==> config.mk <==
export PLATFORM = ihp-sg13g2
export DESIGN_NAME = mii_rx_deframer
export DESIGN_NICKNAME = d
export VERILOG_FILES = /design/src/rtl/eth_pkg.sv /design/src/rtl/eth_crc32_byte.sv /design/src/rtl/mii_rx_deframer.sv
export SDC_FILE = /design/constraint.sdc
export NUM_CORES = 1
export LEC_CHECK = 0
export ABC_AREA = 1
export BUFFER_PORTS_ARGS = -buffer_cell sg13g2_buf_2
export CAP_MARGIN = 20
export CORE_MARGIN = 20
export CORE_UTILIZATION = 40
export CTS_CLUSTER_SIZE = 4
export DETAILED_ROUTE_END_ITERATION = 10
export SYNTH_ARGS = -nofsm -noshare
export SYNTH_HDL_FRONTEND = slang
export SYNTH_SLANG_ARGS = --single-unit
==> constraint.sdc <==
create_clock -name mii_rx_clk -period 3 [get_ports mii_rx_clk]
set_input_delay 0.6 -clock mii_rx_clk [delete_from_list [all_inputs] [get_ports mii_rx_clk]]
set_output_delay 0.6 -clock mii_rx_clk [all_outputs]
set_load 0.01 [all_outputs]
==> src/rtl/eth_pkg.sv <==
// eth_pkg: shared Ethernet framing constants and the receive deframer state type
package eth_pkg;
  localparam logic [3:0] ETH_PREAMBLE_NIB = 4'h5;
  localparam logic [3:0] ETH_SFD_NIB = 4'hD;
  localparam logic [31:0] CRC32_POLY_R = 32'hEDB88320;
  localparam logic [31:0] CRC32_INIT = 32'hFFFFFFFF;
  localparam logic [31:0] CRC32_RESIDUE = 32'hDEBB20E3;
  typedef enum logic [1:0] {ST_IDLE, ST_PREAMBLE, ST_PAYLOAD, ST_DROP} rx_deframer_state_t;
endpackage

==> src/rtl/eth_crc32_byte.sv <==
// eth_crc32_byte: combinational reflected CRC-32 update over one byte
module eth_crc32_byte
  import eth_pkg::*;
(
  input  logic [31:0] crc_in,
  input  logic [7:0]  data,
  output logic [31:0] crc_out
);
  always_comb begin
    crc_out = crc_in ^ {24'd0, data};
    for (int i = 0; i < 8; i++) crc_out = crc_out[0] ? (crc_out >> 1) ^ CRC32_POLY_R : crc_out >> 1;
  end
endmodule

==> src/rtl/mii_rx_deframer.sv <==
// mii_rx_deframer: MII nibble stream to byte AXI-Stream with preamble strip, FCS check and error tagging
module mii_rx_deframer
  import eth_pkg::*;
#(
  parameter int MIN_LEN = 64,
  parameter int MAX_LEN = 1522
) (
  input  logic       mii_rx_clk,
  input  logic       rst,
  input  logic [3:0] mii_rxd,
  input  logic       mii_rx_dv,
  input  logic       mii_rx_er,
  output logic [7:0] m_axis_tdata,
  output logic       m_axis_tvalid,
  output logic       m_axis_tlast,
  output logic       m_axis_tuser,
  output logic       stat_good,
  output logic       stat_bad_fcs,
  output logic       stat_bad_frame
);
  rx_deframer_state_t state;
  logic [31:0] crc, crc_next;
  logic [10:0] len;
  logic [3:0]  low;
  logic [7:0]  hold, rx_byte;
  logic        hi, hold_valid, rx_err, frame_err, crc_err;
  assign rx_byte = {mii_rxd, low};
  assign crc_err = crc != CRC32_RESIDUE;
  assign frame_err = hi | rx_err | mii_rx_er | (len < 11'(MIN_LEN)) | (len > 11'(MAX_LEN));
  eth_crc32_byte u_crc (.crc_in(crc), .data(rx_byte), .crc_out(crc_next));
  always_ff @(posedge mii_rx_clk) begin
    m_axis_tvalid <= 1'b0;
    m_axis_tdata <= 8'd0;
    m_axis_tlast <= 1'b0;
    m_axis_tuser <= 1'b0;
    stat_good <= 1'b0;
    stat_bad_fcs <= 1'b0;
    stat_bad_frame <= 1'b0;
    if (rst) begin
      state <= ST_IDLE;
      crc <= CRC32_INIT;
      len <= 11'd0;
      low <= 4'd0;
      hi <= 1'b0;
      hold <= 8'd0;
      hold_valid <= 1'b0;
      rx_err <= 1'b0;
    end else begin
      case (state)
        ST_IDLE: if (mii_rx_dv) state <= mii_rxd == ETH_PREAMBLE_NIB ? ST_PREAMBLE : ST_DROP;
        ST_PREAMBLE:
          if (!mii_rx_dv) state <= ST_IDLE;
          else if (mii_rxd == ETH_SFD_NIB) begin
            state <= ST_PAYLOAD;
            crc <= CRC32_INIT;
            len <= 11'd0;
            hi <= 1'b0;
            hold_valid <= 1'b0;
            rx_err <= 1'b0;
          end else if (mii_rxd != ETH_PREAMBLE_NIB) state <= ST_DROP;
        ST_PAYLOAD:
          if (!mii_rx_dv) begin
            state <= ST_IDLE;
            hold_valid <= 1'b0;
            m_axis_tvalid <= hold_valid;
            m_axis_tlast <= hold_valid;
            m_axis_tdata <= hold_valid ? hold : 8'd0;
            m_axis_tuser <= hold_valid & (frame_err | crc_err);
            stat_good <= hold_valid & ~frame_err & ~crc_err;
            stat_bad_fcs <= hold_valid & ~frame_err & crc_err;
            stat_bad_frame <= ~hold_valid | frame_err;
          end else begin
            rx_err <= rx_err | mii_rx_er;
            hi <= ~hi;
            if (!hi) low <= mii_rxd;
            else begin
              crc <= crc_next;
              len <= &len ? len : len + 11'd1;
              hold <= rx_byte;
              hold_valid <= 1'b1;
              m_axis_tvalid <= hold_valid;
              m_axis_tdata <= hold_valid ? hold : 8'd0;
            end
          end
        ST_DROP: if (!mii_rx_dv) state <= ST_IDLE;
      endcase
    end
  end
endmodule

Word level (Yosys, flattened, before mapping)
Cells that the tools add are included.
{ "totals": {"register_bits": 74, "inputBits": 8} }
{ "op_classes": {"n_mux": 40, "order_cmp": 2, "n_reduce_logical": 13, "bitwise": 25, "n_addsub": 1, "n_eq_ne": 16} }
{ "ops": {"columns": ["cell", "count"], "rows": [
  ["$mux W32", 12],
  ["$not A13 Y14", 8],
  ["$pmux W32 S2", 1],
  ["$mux W11", 5],
  ["$ne A32 B32 Y1 const B", 1],
  ["$xor A32 B8 Y32", 1],
  ["$mux W8", 3],
  ["$pmux W11 S2", 1],
  ["$ne A2 B2 Y1 const B", 7],
  ["$mux W2", 6],
  ["$add A11 B1 Y11 const B", 1],
  ["$gt A11 B11 Y1 const B", 1],
  ["$lt A11 B7 Y1 const B", 1],
  ["$reduce_and A11 Y1", 1],
  ["$reduce_and A3 Y1", 3],
  ["$mux W1", 8],
  ["$reduce_and A4 Y1", 2],
  ["$or A1 B1 Y1", 7],
  ["$pmux W1 S2", 3],
  ["$pmux W2 S3", 1],
  ["$reduce_and A6 Y1", 1],
  ["$not A1 Y1", 5],
  ["$reduce_and A5 Y1", 1],
  ["$and A1 B1 Y1", 4],
  ["other kinds (11)", 13]
]} }

Logic depth before layout (Yosys ltp)
Gate-level depths: netlist (run 1).
{ "depth": {"depth_word": 20, "ltp_mapped": 13, "mapped_depth_nobuf": 11} }

Modules after synthesis
A second synthesis (run 1) with hierarchy kept.
{ "hier_totals": {"hier_cells": 490, "area_unflattened_um2": 7565.9} }
{ "by_module_without_submodules": {"columns": ["module", "instances", "seq_area_each_um2", "cells_per_inst", "area_each_um2"], "rows": [
  ["mii_rx_deframer", 1, 3625.2, 378, 6194.2],
  ["eth_crc32_byte", 1, 0.0, 112, 1371.7]
]} }

Least setup slack after synthesis (run 1)
No wires, ideal clock.
{ "synth_path": {"kind": "input to register", "startpoint": "in mii_rxd[3]", "endpoint": "reg crc[17]", "cell_stages": 11, "setup_ns": 0.125, "path_slack_ns": 1.394, "arrival_ns": 1.481, "cell_sequence": "buf_8 -> inv_1 -> nor3_1 -> nand3_1 -> nand2_1 -> nand2_1 -> buf_4 -> nor2_2 -> buf_8 -> nor2b_1 -> a22oi_1"} }
{ "synth_via": {"elab_chain_cells": 3} }
{ "synth_rtl": {"columns": ["item", "line", "text"], "rows": [
  ["start, declared", "mii_rx_deframer.sv:10", "input logic [3:0] mii_rxd,"],
  ["$eq A4 B4 Y1", "mii_rx_deframer.sv:53", "else if (mii_rxd == ETH_SFD_NIB) begin"],
  ["$ne A2 B2 Y1 (no line)", null, null],
  ["$reduce_and A5 Y1 (no line)", null, null],
  ["end signal, assigned", "mii_rx_deframer.sv:77", "crc <= crc_next;"],
  ["end, declared", "mii_rx_deframer.sv:22", "logic [31:0] crc, crc_next;"]
]} }
Every way passes these cells.
A chain may end at the register's enable or synchronous reset.

Final worst setup path (run 1)
{ "layout_path": {"startpoint": "in mii_rxd[0]", "endpoint": "reg crc[23]"} }
{ "layout_via": {"elab_chain_cells": 14, "word_cells_on_any_way": 17, "classes_between": "eq/ne (2); mux (11); bitwise (3); reduce/logical (1)"} }
{ "layout_rtl": {"columns": ["item", "line", "text"], "rows": [
  ["$xor A32 B8 Y32", "eth_crc32_byte.sv:10", "crc_out = crc_in ^ {24'd0, data};"],
  ["$mux W32 (6 in series)", "eth_crc32_byte.sv:11", "for (int i = 0; i < 8; i++) crc_out = crc_out[0] ? (crc_out >> 1) ^ CRC32_POLY_R : crc_out >> 1;"],
  ["$not A13 Y14 (no line)", null, null],
  ["$mux W32", "eth_crc32_byte.sv:11", null],
  ["$not A13 Y14 (no line)", null, null],
  ["$mux W32", "eth_crc32_byte.sv:11", null],
  ["$mux W32", "mii_rx_deframer.sv:75", "if (!hi) low <= mii_rxd;"],
  ["$mux W32", "mii_rx_deframer.sv:62", "if (!mii_rx_dv) begin"],
  ["$pmux W32 S2", "mii_rx_deframer.sv:49", "case (state)"]
]} }
Parallel ways exist; a longest one is shown, timed or not. The select of a mux whose other input is x is not followed.

==> reports/summary.log, run 1 <==
qor: outcome.outcome complete, but fails checks
qor: outcome.violations_in_the_final_reports max-fanout violations
qor: route.vias 3,146
qor: finish.post_route_cells_drive_above_1_share 10.8%
qor: placement.gp_routability_congestion 0.469
qor: critical_path.path_cells buf_2 > nand2_1 > nor3_1 > nand3_1 > nand2_1 > nand2_1 > buf_1 > nand2_2 > inv_2 > buf_1 > buf_1 > nand2_1 > nor2b_2
qor: route.dr_wl_metal4 313 um
qor: clocking.clk_latency 330 ps
qor: floorplan.floorplan.initialDensity 41.0%
qor: synth.netlist_instances 464
qor: floorplan.die_x 175 um
qor: critical_path.worst_path_most_repeated_cell sg13g2_nand2_1
qor: clocking.cts_tree built
qor: global_routing.overflow 0
qor: clocking.clock_tree.htree_level_count 4
qor: timing.fanout_violations 1
qor: floorplan.area_inside_the_core_boundary 0.0178 sq mm
qor: critical_path.critical_path.slowest_cell sg13g2_buf_1
qor: clocking.postCtsHoldBufs 0
qor: timing.grt_setup_unrepaired false
qor: floorplan.taps 0
qor: floorplan.die_area 0.0307 sq mm
qor: timing.max_clock_freq 0.538 GHz
qor: power_and_ir_drop.p_leak 626 nW
qor: timing.setup_total_negative_slack 0 ps
qor: route.drt-initial-drc-count 140
qor: finish.most-common-layout-cells sg13g2_dfrbpq_1, sg13g2_tiehi, sg13g2_inv_1
qor: clocking.clock_tree.root_cell sg13g2_buf_4
qor: timing.clock_skews 5.36 ps
qor: timing.max-slew-margin-rel 81.2%
qor: synth.synth_top_area_share 49.6%
qor: finish.final_net_count 586
qor: timing.layout_worst_path_cycle_share 61.9%
qor: critical_path.critical_path_class input port to flop
qor: critical_path.rrSetupSlack 1270 ps
qor: clocking.cts-resized-gates 0
qor: route.drcViolationCount 0
qor: critical_path.critPathMaxFanout 8
qor: clocking.cts.clk_slew.worst_paths 40 ps
qor: synth.synthesis.yosys.warnings 1
qor: synth.synth_xor_xnor_area_share 12.7%
qor: clocking.max-clock-path-buffers 2
qor: power_and_ir_drop.pwrdens 259 mW/mm^2
qor: route.antenna_left 0
qor: clocking.clock-sinks 74
qor: synth.synth.distinct_cells 30
qor: floorplan.ioPinCount 22
qor: synth.synth_comb_area_leader simple AND/OR/NAND/NOR gates
qor: critical_path.crit_buf_inv 5
qor: global_routing.grt.total_usage 5.83%
qor: timing.final_critical_path_required_period 1860 ps
qor: synth.synthTopCellsByArea sg13g2_dfrbpq_1, sg13g2_xnor2_1, sg13g2_a21oi_1
qor: timing.max_slew.worst_pin.slew 472 ps
qor: placement.port-buffer-count 21
qor: synth.synth.avg_cell_area 15.8 sq um
qor: timing.setup_viol 0
qor: critical_path.cpPeakStageDelay 190 ps
qor: synth.yosys.area.top_type sg13g2_dfrbpq_1
qor: timing.fin_worst_hold_slack 272 ps
qor: floorplan.fp-row-count 35
qor: flow_run.cap_viol_max_count 0
qor: critical_path.crit_required 3210 ps
qor: route.via_per_inst 5.41
qor: placement.place_area 0.00796 sq mm
qor: power_and_ir_drop.worst_ir_drop_vdd 0.00229 V
qor: global_routing.first_global_vias 3,187
qor: power_and_ir_drop.report.power.total 2.17 mW
qor: timing.finalMaxSlewViolations 0
qor: clocking.cts_setup_buffers 0
qor: synth.cell_area_synth 0.00731 sq mm
qor: finish.post_layout_nonfiller_instances 582
qor: critical_path.sort_of_element_at_the_end_of_the_critical_path flop
qor: route.drtPass1Iterations 4
qor: placement.dp_cells 559
qor: route.metal3WireLength 5330 um
qor: synth.synth_compound_area_share 10.7%
qor: critical_path.setup.worst_path.start_class input port
qor: global_routing.global_route_wire_length_before_repair 20,400 um
qor: hold_path.hold_path_class flop to flop
qor: floorplan.chipHeight 175 um
qor: route.routedWlPerCell 21.7 um
qor: synth.synth-seq-area-share 49.6%
qor: global_routing.grt_start_max_net_pins 17
qor: global_routing.antenna_found_initial 0
qor: clocking.cts_buffers 17
qor: synth.yosys-mux-area-fraction 0%
qor: synth.synth_simple_gate_area_share 19.8%
qor: critical_path.critical-path-top-delay-family simple AND/OR/NAND/NOR gates
qor: placement.detailed_place_hpwl 9950 um
qor: route.drt_wl_total 12,600 um
qor: synth.synth-seq-cells 74
qor: timing.hold_violations 0
qor: critical_path.worst_ep_arrival_time 2070 ps
qor: finish.antenna-diode-count 0
qor: route.wl_metal2 6970 um
qor: finish.finish.instance_area 0.00839 sq mm
qor: finish.area.growth.synth_to_final 14.7%
worst paths after layout:
kind	startpoint	end	cells after the start
setup / recovery	mii_rxd[0]	crc[23]$_SDFFE_PP1P_	13
hold / removal	hold[3]$_SDFFE_PP0P_	m_axis_tdata[3]$_SDFF_PP0_	2
setup reg to reg	state[1]$_SDFFE_PP0P_	crc[23]$_SDFFE_PP1P_	12
hold reg to reg	hold[3]$_SDFFE_PP0P_	m_axis_tdata[3]$_SDFF_PP0_	2
logic make-up (layout without fill, tap and decap cells):
group | Yosys count | after routing
other cells | 1 | 74
buf+inv | 74 | 119
compound gates | 82 | 82
simple gates | 169 | 169
xor+xnor | 64 | 64
flops | 74 | 74
report_power, final:
| group | switching, mW | internal (mW) |
|---|---|---|
| clock network | 0.272 | 0.407 |
| logic | 0.122 | 0.0665 |
| registers | 0.00871 | 1.29 |
Yosys cell counts:
library cell / n
sg13g2_a21oi_1: 37
sg13g2_a21oi_2: 1
sg13g2_a22oi_1: 20
sg13g2_and2_1: 3
sg13g2_buf_1: 5
sg13g2_buf_2: 1
sg13g2_buf_4: 4
sg13g2_buf_8: 3
sg13g2_dfrbpq_1: 74
sg13g2_inv_1: 58
sg13g2_inv_2: 2
sg13g2_inv_4: 1
sg13g2_nand2_1: 44
sg13g2_nand2_2: 12
sg13g2_nand2b_1: 5
sg13g2_nand2b_2: 2
sg13g2_nand3_1: 16
sg13g2_nand4_1: 7
sg13g2_nor2_1: 44
sg13g2_nor2_2: 3
sg13g2_nor2b_1: 8
sg13g2_nor2b_2: 3
sg13g2_nor3_1: 14
sg13g2_nor3_2: 1
sg13g2_nor4_1: 5
sg13g2_o21ai_1: 24
sg13g2_or2_1: 2
sg13g2_tiehi: 1
sg13g2_xnor2_1: 53
sg13g2_xor2_1: 11
layout make-up:
type | instances | area, sq um
fillers | 1074 | 9460
flip-flops and latches | 74 | 3630
multi-input cells | 315 | 3170
tie cells | 74 | 537
clock buffers | 17 | 392
inverters | 61 | 341
repair buffers | 35 | 292
clock inverters | 6 | 32.7
per-layer routing:
layer	share of wire, %	vias to the layer above	track usage, %
Metal5	0.19	-	0
Metal4	2.5	4	0
Metal3	42	52	9.03
Metal2	55	1360	15.0
Metal1	-	1730	-
state kept, by name, summed over array words and instances, names as in the netlist:
name / flops
crc: 32
len: 11
hold: 8
m_axis_tdata: 8
low: 4
state: 2
hi: 1
hold_valid: 1
m_axis_tlast: 1
m_axis_tuser: 1
m_axis_tvalid: 1
rx_err: 1
stat_bad_fcs: 1
stat_bad_frame: 1
stat_good: 1
worst min-delay path, delay by kind of cell (launching register included):
kind                   cells  cell delay, ps
buffers and inverters      1              40
flip-flops                 1             170
AND/OR/NAND/NOR            1              30
through the flow:
step,setup slack (ps),utilization [%]
after floorplan,1390,-
after global placement,885,44.6
after detailed placement,802,44.6
after CTS,1150,47.0
after global routing,988,47.0
final,1140,47.0
No activity file was read; power rests on OpenSTA's default activity.
==> run 2, diff against run 1 <==
- ABC_AREA: 1 -> 0
- clock period: 3 -> 1.6 ns (I/O delays scaled with it)
==> reports/summary.log, run 2 <==
qor: timing.max-slew-margin-rel 84.9%
qor: outcome.violations_in_the_final_reports max-fanout violations
qor: placement.detailed_place_hpwl 8630 um
qor: timing.setup_total_negative_slack 0 ps
qor: critical_path.r2r-start low[1]$_SDFFE_PP0P_
qor: critical_path.setup.worst_path.start_class flop
qor: outcome.outcome complete, but fails checks
qor: critical_path.number_of_cells_traversed_by_the_worst_register_to_register_path 6
qor: critical_path.critical_path_class flop to flop
qor: timing.hold_violations 0
qor: synth.synthesis.yosys.warnings 1
qor: global_routing.overflow 0
qor: timing.fanout_violations 1
qor: placement.gp_routability_congestion 0.472
qor: clocking.clk_latency 330 ps
qor: finish.post_layout_nonfiller_instances 513
qor: floorplan.die_area 0.0287 sq mm
qor: global_routing.global_route_wire_length_before_repair 17,700 um
qor: synth.synth-seq-cells 74
qor: clocking.cts.clk_slew.worst_paths 30 ps
qor: power_and_ir_drop.worst_ir_drop_vdd 0.00463 V
qor: floorplan.taps 0
qor: critical_path.worst_ep_arrival_time 1530 ps
qor: floorplan.fp-row-count 33
qor: finish.largestRegisters crc: 32 flops, len: 11 flops
qor: finish.largest_register_ff_count 32
qor: clocking.cts_buffers 17
qor: timing.clock_skews 6.21 ps
qor: clocking.max-clock-path-buffers 2
qor: clocking.clock_tree.root_cell sg13g2_buf_4
qor: timing.finalMaxSlewViolations 0
qor: timing.layout_worst_path_cycle_share 82.8%
qor: critical_path.critPathMaxFanout 4
qor: synth.yosys.area.top_type sg13g2_dfrbpq_1
qor: timing.max_clock_freq 0.754 GHz
qor: synth.netlist_instances 376
qor: hold_path.worst_hold_startpoint rst
qor: global_routing.grt.total_usage 5.51%
qor: synth.synth_top_area_share 54.2%
qor: synth.synthTopCellsByArea sg13g2_dfrbpq_1, sg13g2_xnor2_1, sg13g2_a22oi_1
qor: route.antenna_left 0
qor: timing.max_slew.worst_pin.slew 378 ps
qor: floorplan.area_inside_the_core_boundary 0.0161 sq mm
qor: route.drcViolationCount 0
qor: clocking.cts-resized-gates 0
qor: critical_path.crit_required 1810 ps
qor: clocking.cts_setup_buffers 0
qor: hold_path.min_to hold_valid$_SDFFE_PP0P_
qor: finish.register_area 0.00363 sq mm
qor: flow_run.cap_viol_max_count 0
qor: synth.synth-seq-area-share 54.2%
qor: route.vias 2,802
qor: synth.yosys_most_used_dff sg13g2_dfrbpq_1
qor: route.via_per_inst 5.46
qor: placement.dp_cells 490
qor: clocking.postCtsHoldBufs 0
qor: power_and_ir_drop.pwrdens 490 mW/mm^2
qor: finish.area.growth.synth_to_final 19.4%
qor: global_routing.grt_start_max_net_pins 17
qor: placement.port-buffer-count 21
qor: finish.antenna-diode-count 0
qor: finish.most-common-layout-cells sg13g2_dfrbpq_1, sg13g2_tiehi, sg13g2_xnor2_1
qor: finish.fillers 950
qor: finish.post_route_cells_drive_above_1_share 8.77%
qor: global_routing.first_global_vias 2,838
qor: timing.final_critical_path_required_period 1330 ps
qor: finish.top_register crc
qor: route.drt_wl_total 11,000 um
qor: floorplan.chipHeight 169 um
qor: clocking.clock_tree.htree_level_count 4
qor: clocking.cts_tree built
qor: synth.dominant_cell_by_count_in_the_synthesized_netlist sg13g2_dfrbpq_1
qor: critical_path.rrSetupSlack 270 ps
qor: route.drtPass1Iterations 4
qor: floorplan.floorplan.initialDensity 41.5%
qor: critical_path.sort_of_element_at_the_end_of_the_critical_path flop
qor: synth.synth.distinct_cells 29
qor: clocking.clock-sinks 74
qor: floorplan.ioPinCount 22
qor: critical_path.rr_endpoint crc[19]$_SDFFE_PP1P_
qor: power_and_ir_drop.p_leak 541 nW
qor: finish.final_net_count 517
qor: timing.grt_setup_unrepaired false
qor: finish.multiInputGateArea 0.00279 sq mm
qor: timing.setup_viol 0
qor: route.drt-initial-drc-count 82
qor: hold_path.hold_path_depth 2
qor: hold_path.hold_path_class input port to flop
qor: floorplan.die_x 169 um
qor: synth.cell_area_synth 0.00669 sq mm
qor: synth.synth.avg_cell_area 17.8 sq um
qor: route.routedWlPerCell 21.5 um
qor: global_routing.antenna_found_initial 0
qor: synth.most_frequent_cells_after_synthesis sg13g2_dfrbpq_1, sg13g2_xnor2_1, sg13g2_inv_1
-- run 2: cell types whose count changed in the layout (fill, tap and decap cells not counted), moves of 12 or more --
cell and change:
sg13g2_a21oi_1 -13, sg13g2_nand2_2 -12, sg13g2_o21ai_1 -17, sg13g2_nor2_1 -25, sg13g2_inv_1 -21
-- run 2: logic make-up after synthesis --
| kind of cell | count (synthesis) | synth area share (%) |
|---|---|---|
| multiplexers | 1 | 0.271 |
| XOR/XNOR | 75 | 16.3 |
| flip-flops | 74 | 54.2 |
| AO/OA/AOI/OAI | 66 | 10.1 |
| AND/OR/NAND/NOR | 114 | 15.1 |
| other | 1 | 0.109 |
| buffers and inverters | 45 | 3.93 |
-- run 2: metrics by stage --
stage               hold slack, ps  total power, mW  setup slack [ps]  utilization [%]  area [sq um]
floorplan                      255             2.61               237                -          7220
global placement               260             2.68              93.7             47.0          7560
detailed placement             261             2.68              49.3             47.0          7560
CTS                            146             3.95               247             49.6          7990
global route                   129             4.04               130             49.6          7990
finish                         156             3.92               274             49.6          7990
-- run 2: final cells by class --
cell class / count / area share [%]
clock buffers: 17 / 4.91
multi-input cells: 256 / 35.0
clock inverters: 6 / 0.409
inverters: 37 / 2.52
tie cells: 74 / 6.72
repair buffers: 49 / 5.09
flip-flops and latches: 74 / 45.4
-- run 2: how the worst max path moves through the flow --
stage / startpoint / to / slack, ps / depth (start not counted)
after floorplan: mii_rxd[3] / crc[26]$_SDFFE_PP1P_ / 240 / 5
after global placement: mii_rxd[0] / len[0]$_SDFFE_PP0P_ / 90 / 7
after detailed placement: mii_rxd[0] / crc[30]$_SDFFE_PP1P_ / 50 / 7
after CTS: low[1]$_SDFFE_PP0P_ / crc[19]$_SDFFE_PP1P_ / 250 / 6
after global routing: low[1]$_SDFFE_PP0P_ / crc[19]$_SDFFE_PP1P_ / 130 / 6
final: low[1]$_SDFFE_PP0P_ / crc[19]$_SDFFE_PP1P_ / 270 / 6
-- run 2: report_power, final --
part / internal, mW / switching, mW
combinational: 0.0984 / 0.148
clock: 0.764 / 0.491
sequential: 2.40 / 0.00828
-- run 2: per-layer routing --
layer | track usage (%) | part of all wire [%] | vias to the layer above | routed length (um)
Metal2 | 13.8 | 54 | 1243 | 5900
Metal4 | 0 | 1.3 | 0 | 143
Metal1 | - | - | 1529 | -
Metal3 | 8.84 | 45 | 30 | 4980
Metal5 | 0 | 0 | - | 0
-- run 2: worst max-delay path, cell delays in order, from the launching register on --
cell	delay [ps]
sg13g2_dfrbpq_1	220
sg13g2_xnor2_1	290
sg13g2_xnor2_1	230
sg13g2_buf_1	170
sg13g2_xnor2_1	120
sg13g2_xnor2_1	100
sg13g2_o21ai_1	80
==> run 3, diff against run 2 <==
- clock period: 1.6 -> 1.08 ns (I/O delays scaled with it)
==> reports/summary.log, run 3 (synthesis results as in run 2) <==
qor: route.drtPass1Iterations 4
qor: power_and_ir_drop.clock_power_share 33.0%
qor: hold_path.hold_path_class input port to flop
qor: clocking.cts_tree built
qor: critical_path.path_cells xnor2_1 > buf_2 > xor2_1 > xnor2_1 > xnor2_1 > a22oi_1
qor: global_routing.global_route_wire_length_before_repair 20,600 um
qor: route.antenna_left 0
qor: critical_path.endpoint crc[20]$_SDFFE_PP1P_
qor: timing.grt_setup_unrepaired true
qor: timing.max_slew.worst_pin.slew 266 ps
qor: finish.fillers 851
qor: critical_path.critPathMaxFanout 2
qor: route.drt-initial-drc-count 184
qor: critical_path.critical_path.slowest_cell sg13g2_xnor2_1
qor: finish.area.growth.synth_to_final 40.0%
qor: route.via_per_inst 5.14
qor: placement.place_area 0.00837 sq mm
qor: clocking.max-clock-path-buffers 2
qor: floorplan.ioPinCount 22
qor: timing.max-slew-margin-rel 89.4%
qor: floorplan.fp-row-count 33
qor: timing.max_clock_freq 0.861 GHz
qor: clocking.clk_latency 330 ps
qor: critical_path.number_of_cells_traversed_by_the_worst_register_to_register_path 6
qor: clocking.clock-sinks 74
qor: critical_path.crit_buf_inv 1
qor: timing.finalWorstSetupSlack -81.1 ps
qor: finish.most-common-layout-cells sg13g2_buf_1, sg13g2_tiehi, sg13g2_dfrbpq_1
qor: power_and_ir_drop.combinationalPowerShare 8.1%
qor: critical_path.rrSetupSlack -80 ps
qor: outcome.outcome complete, but fails checks
qor: critical_path.critical_path.startpoint low[3]$_SDFFE_PP0P_
qor: finish.top_register crc
qor: power_and_ir_drop.net-switching-power 1.05 mW
qor: placement.placement.setup.worst_slack -268 ps
qor: floorplan.die_area 0.0287 sq mm
qor: critical_path.worst_ep_arrival_time 1370 ps
qor: route.dr_wl_metal4 298 um
qor: clocking.cts.clk_slew.worst_paths 30 ps
qor: power_and_ir_drop.pwrdens 649 mW/mm^2
qor: global_routing.antenna_found_initial 0
qor: route.vias 3,263
qor: finish.final_common_cell sg13g2_buf_1
qor: floorplan.die_x 169 um
qor: power_and_ir_drop.p_leak 482 nW
qor: power_and_ir_drop.power.share.switching 17.3%
qor: floorplan.taps 0
qor: placement.detailed_place_hpwl 9490 um
qor: route.metal3WireLength 5310 um
qor: power_and_ir_drop.worst_ir_drop_vdd 0.0148 V
qor: route.wl_metal2 7200 um
qor: critical_path.worst_path_most_repeated_cell sg13g2_xnor2_1
qor: placement.gp_routability_congestion 0.472
qor: route.drcViolationCount 0
qor: finish.largest_register_ff_count 32
qor: route.drt_wl_total 12,800 um
qor: finish.largestRegisters crc: 32 flops, len: 11 flops
qor: timing.finalMaxSlewViolations 0
qor: critical_path.cpPeakStageDelay 210 ps
qor: global_routing.grt_start_max_net_pins 17
qor: route.routedWlPerCell 20.2 um
qor: power_and_ir_drop.share_seq_of_total_power 58.8%
qor: power_and_ir_drop.internal-power 5.02 mW
qor: clocking.clock_tree.htree_level_count 4
qor: critical_path.rr_endpoint crc[20]$_SDFFE_PP1P_
qor: timing.setup_viol 42
qor: finish.antenna-diode-count 0
qor: finish.finish.instance_area 0.00936 sq mm
qor: global_routing.grt.total_usage 6.32%
qor: timing.hold_violations 0
qor: critical_path.critical-path-top-delay-family XOR/XNOR gates
qor: floorplan.area_inside_the_core_boundary 0.0161 sq mm
qor: timing.clock_skews 4.19 ps
qor: timing.final_critical_path_required_period 1160 ps
qor: critical_path.setup.worst_path.start_class flop
qor: global_routing.first_global_vias 3,388
qor: finish.post_route_cells_drive_above_1_share 20.3%
qor: finish.final_net_count 630
qor: outcome.violations_in_the_final_reports max-fanout violations, negative setup slack
qor: clocking.clock_tree.root_cell sg13g2_buf_4
qor: floorplan.chipHeight 169 um
qor: critical_path.critical_path_class flop to flop
qor: critical_path.worst-path-stages 6
qor: flow_run.cap_viol_max_count 0
qor: timing.layout_worst_path_cycle_share 108%
qor: placement.port-buffer-count 21
qor: critical_path.r2r-start low[3]$_SDFFE_PP0P_
qor: floorplan.floorplan.initialDensity 41.5%
qor: global_routing.overflow 0
qor: critical_path.crit_required 1290 ps
qor: clocking.cts_buffers 17
qor: critical_path.sort_of_element_at_the_end_of_the_critical_path flop
qor: timing.fanout_violations 1
[run 3: cell count changes in the layout (fill, tap and decap cells not counted), moves of 3 or more]
cell | before | now
sg13g2_nor2b_2 | 0 | 3
sg13g2_nor3_2 | 0 | 5
sg13g2_nand2_1 | 34 | 23
sg13g2_buf_1 | 24 | 104
sg13g2_dfrbpq_2 | 0 | 7
sg13g2_a21oi_2 | 1 | 10
sg13g2_nand2_2 | 0 | 11
sg13g2_buf_2 | 24 | 49
sg13g2_dfrbpq_1 | 74 | 67
sg13g2_nor3_1 | 7 | 2
sg13g2_nor2b_1 | 3 | 0
sg13g2_buf_8 | 16 | 32
sg13g2_a21oi_1 | 24 | 15
[run 3: worst min path at each step]
stage	slack, ps	cells after the start	from	endpoint
detailed placement	260	1	hold[2]$_SDFFE_PP0P_	m_axis_tdata[2]$_SDFF_PP0_
global route	80	2	rst	hold[2]$_SDFFE_PP0P_
CTS	80	2	rst	hold[2]$_SDFFE_PP0P_
global placement	260	1	hold[0]$_SDFFE_PP0P_	m_axis_tdata[0]$_SDFF_PP0_
finish	90	2	rst	hold[2]$_SDFFE_PP0P_
floorplan	250	1	hold[0]$_SDFFE_PP0P_	m_axis_tdata[0]$_SDFF_PP0_
[run 3: power groups by stage]
stage	combinational [mW]	sequential, mW	clock (mW)
floorplan	0.274	3.61	0
global placement	0.419	3.61	0
detailed placement	0.422	3.61	0
CTS	0.465	3.57	2.06
global route	0.539	3.57	2.16
finish	0.495	3.57	2.01
[run 3: layer usage]
| metal | share of wire [%] | GRT usage, % |
|---|---|---|
| Metal2 | 56 | 16.6 |
| Metal5 | 0.22 | 0 |
| Metal4 | 2.3 | 0 |
| Metal3 | 41 | 9.56 |
[run 3: per-stage QoR]
stage / TNS, ps / util, % / hold slack [ps] / std cells / power, mW
after floorplan: -1760 / - / 255 / 449 / 3.88
after global placement: -7330 / 52.0 / 259 / 577 / 4.03
after detailed placement: -9160 / 52.0 / 260 / 577 / 4.03
after CTS: -924 / 56.5 / 83.1 / 625 / 6.09
after global routing: -4410 / 58.1 / 78.1 / 635 / 6.28
final: -1370 / 58.1 / 92.5 / 635 / 6.07
[run 3: area by class of cell]
cell class              count  area, sq um  share of cell area, %
clock buffers              26          457                   4.88
clock inverters             6         32.7                  0.349
inverters                  37          205                   2.19
multi-input cells         256         2950                   31.5
flip-flops and latches     74         3640                   38.9
tie cells                  74          537                   5.74
repair buffers            162         1540                   16.5
[run 3: timing repair]
item,4_1_cts,5_1_grt
endpoints found under the hold margin,0,0
resized for setup,21,44
pin swaps,33,62
endpoints found under the setup margin,44,58
hold buffers,0,0
setup buffers,16,13
[run 3: worst reg2reg max path, stage by stage, from the launching register on]
cell	delay [ps]
sg13g2_dfrbpq_2	190
sg13g2_xnor2_1	140
sg13g2_buf_2	120
sg13g2_xor2_1	160
sg13g2_xnor2_1	210
sg13g2_xnor2_1	140
sg13g2_a22oi_1	80
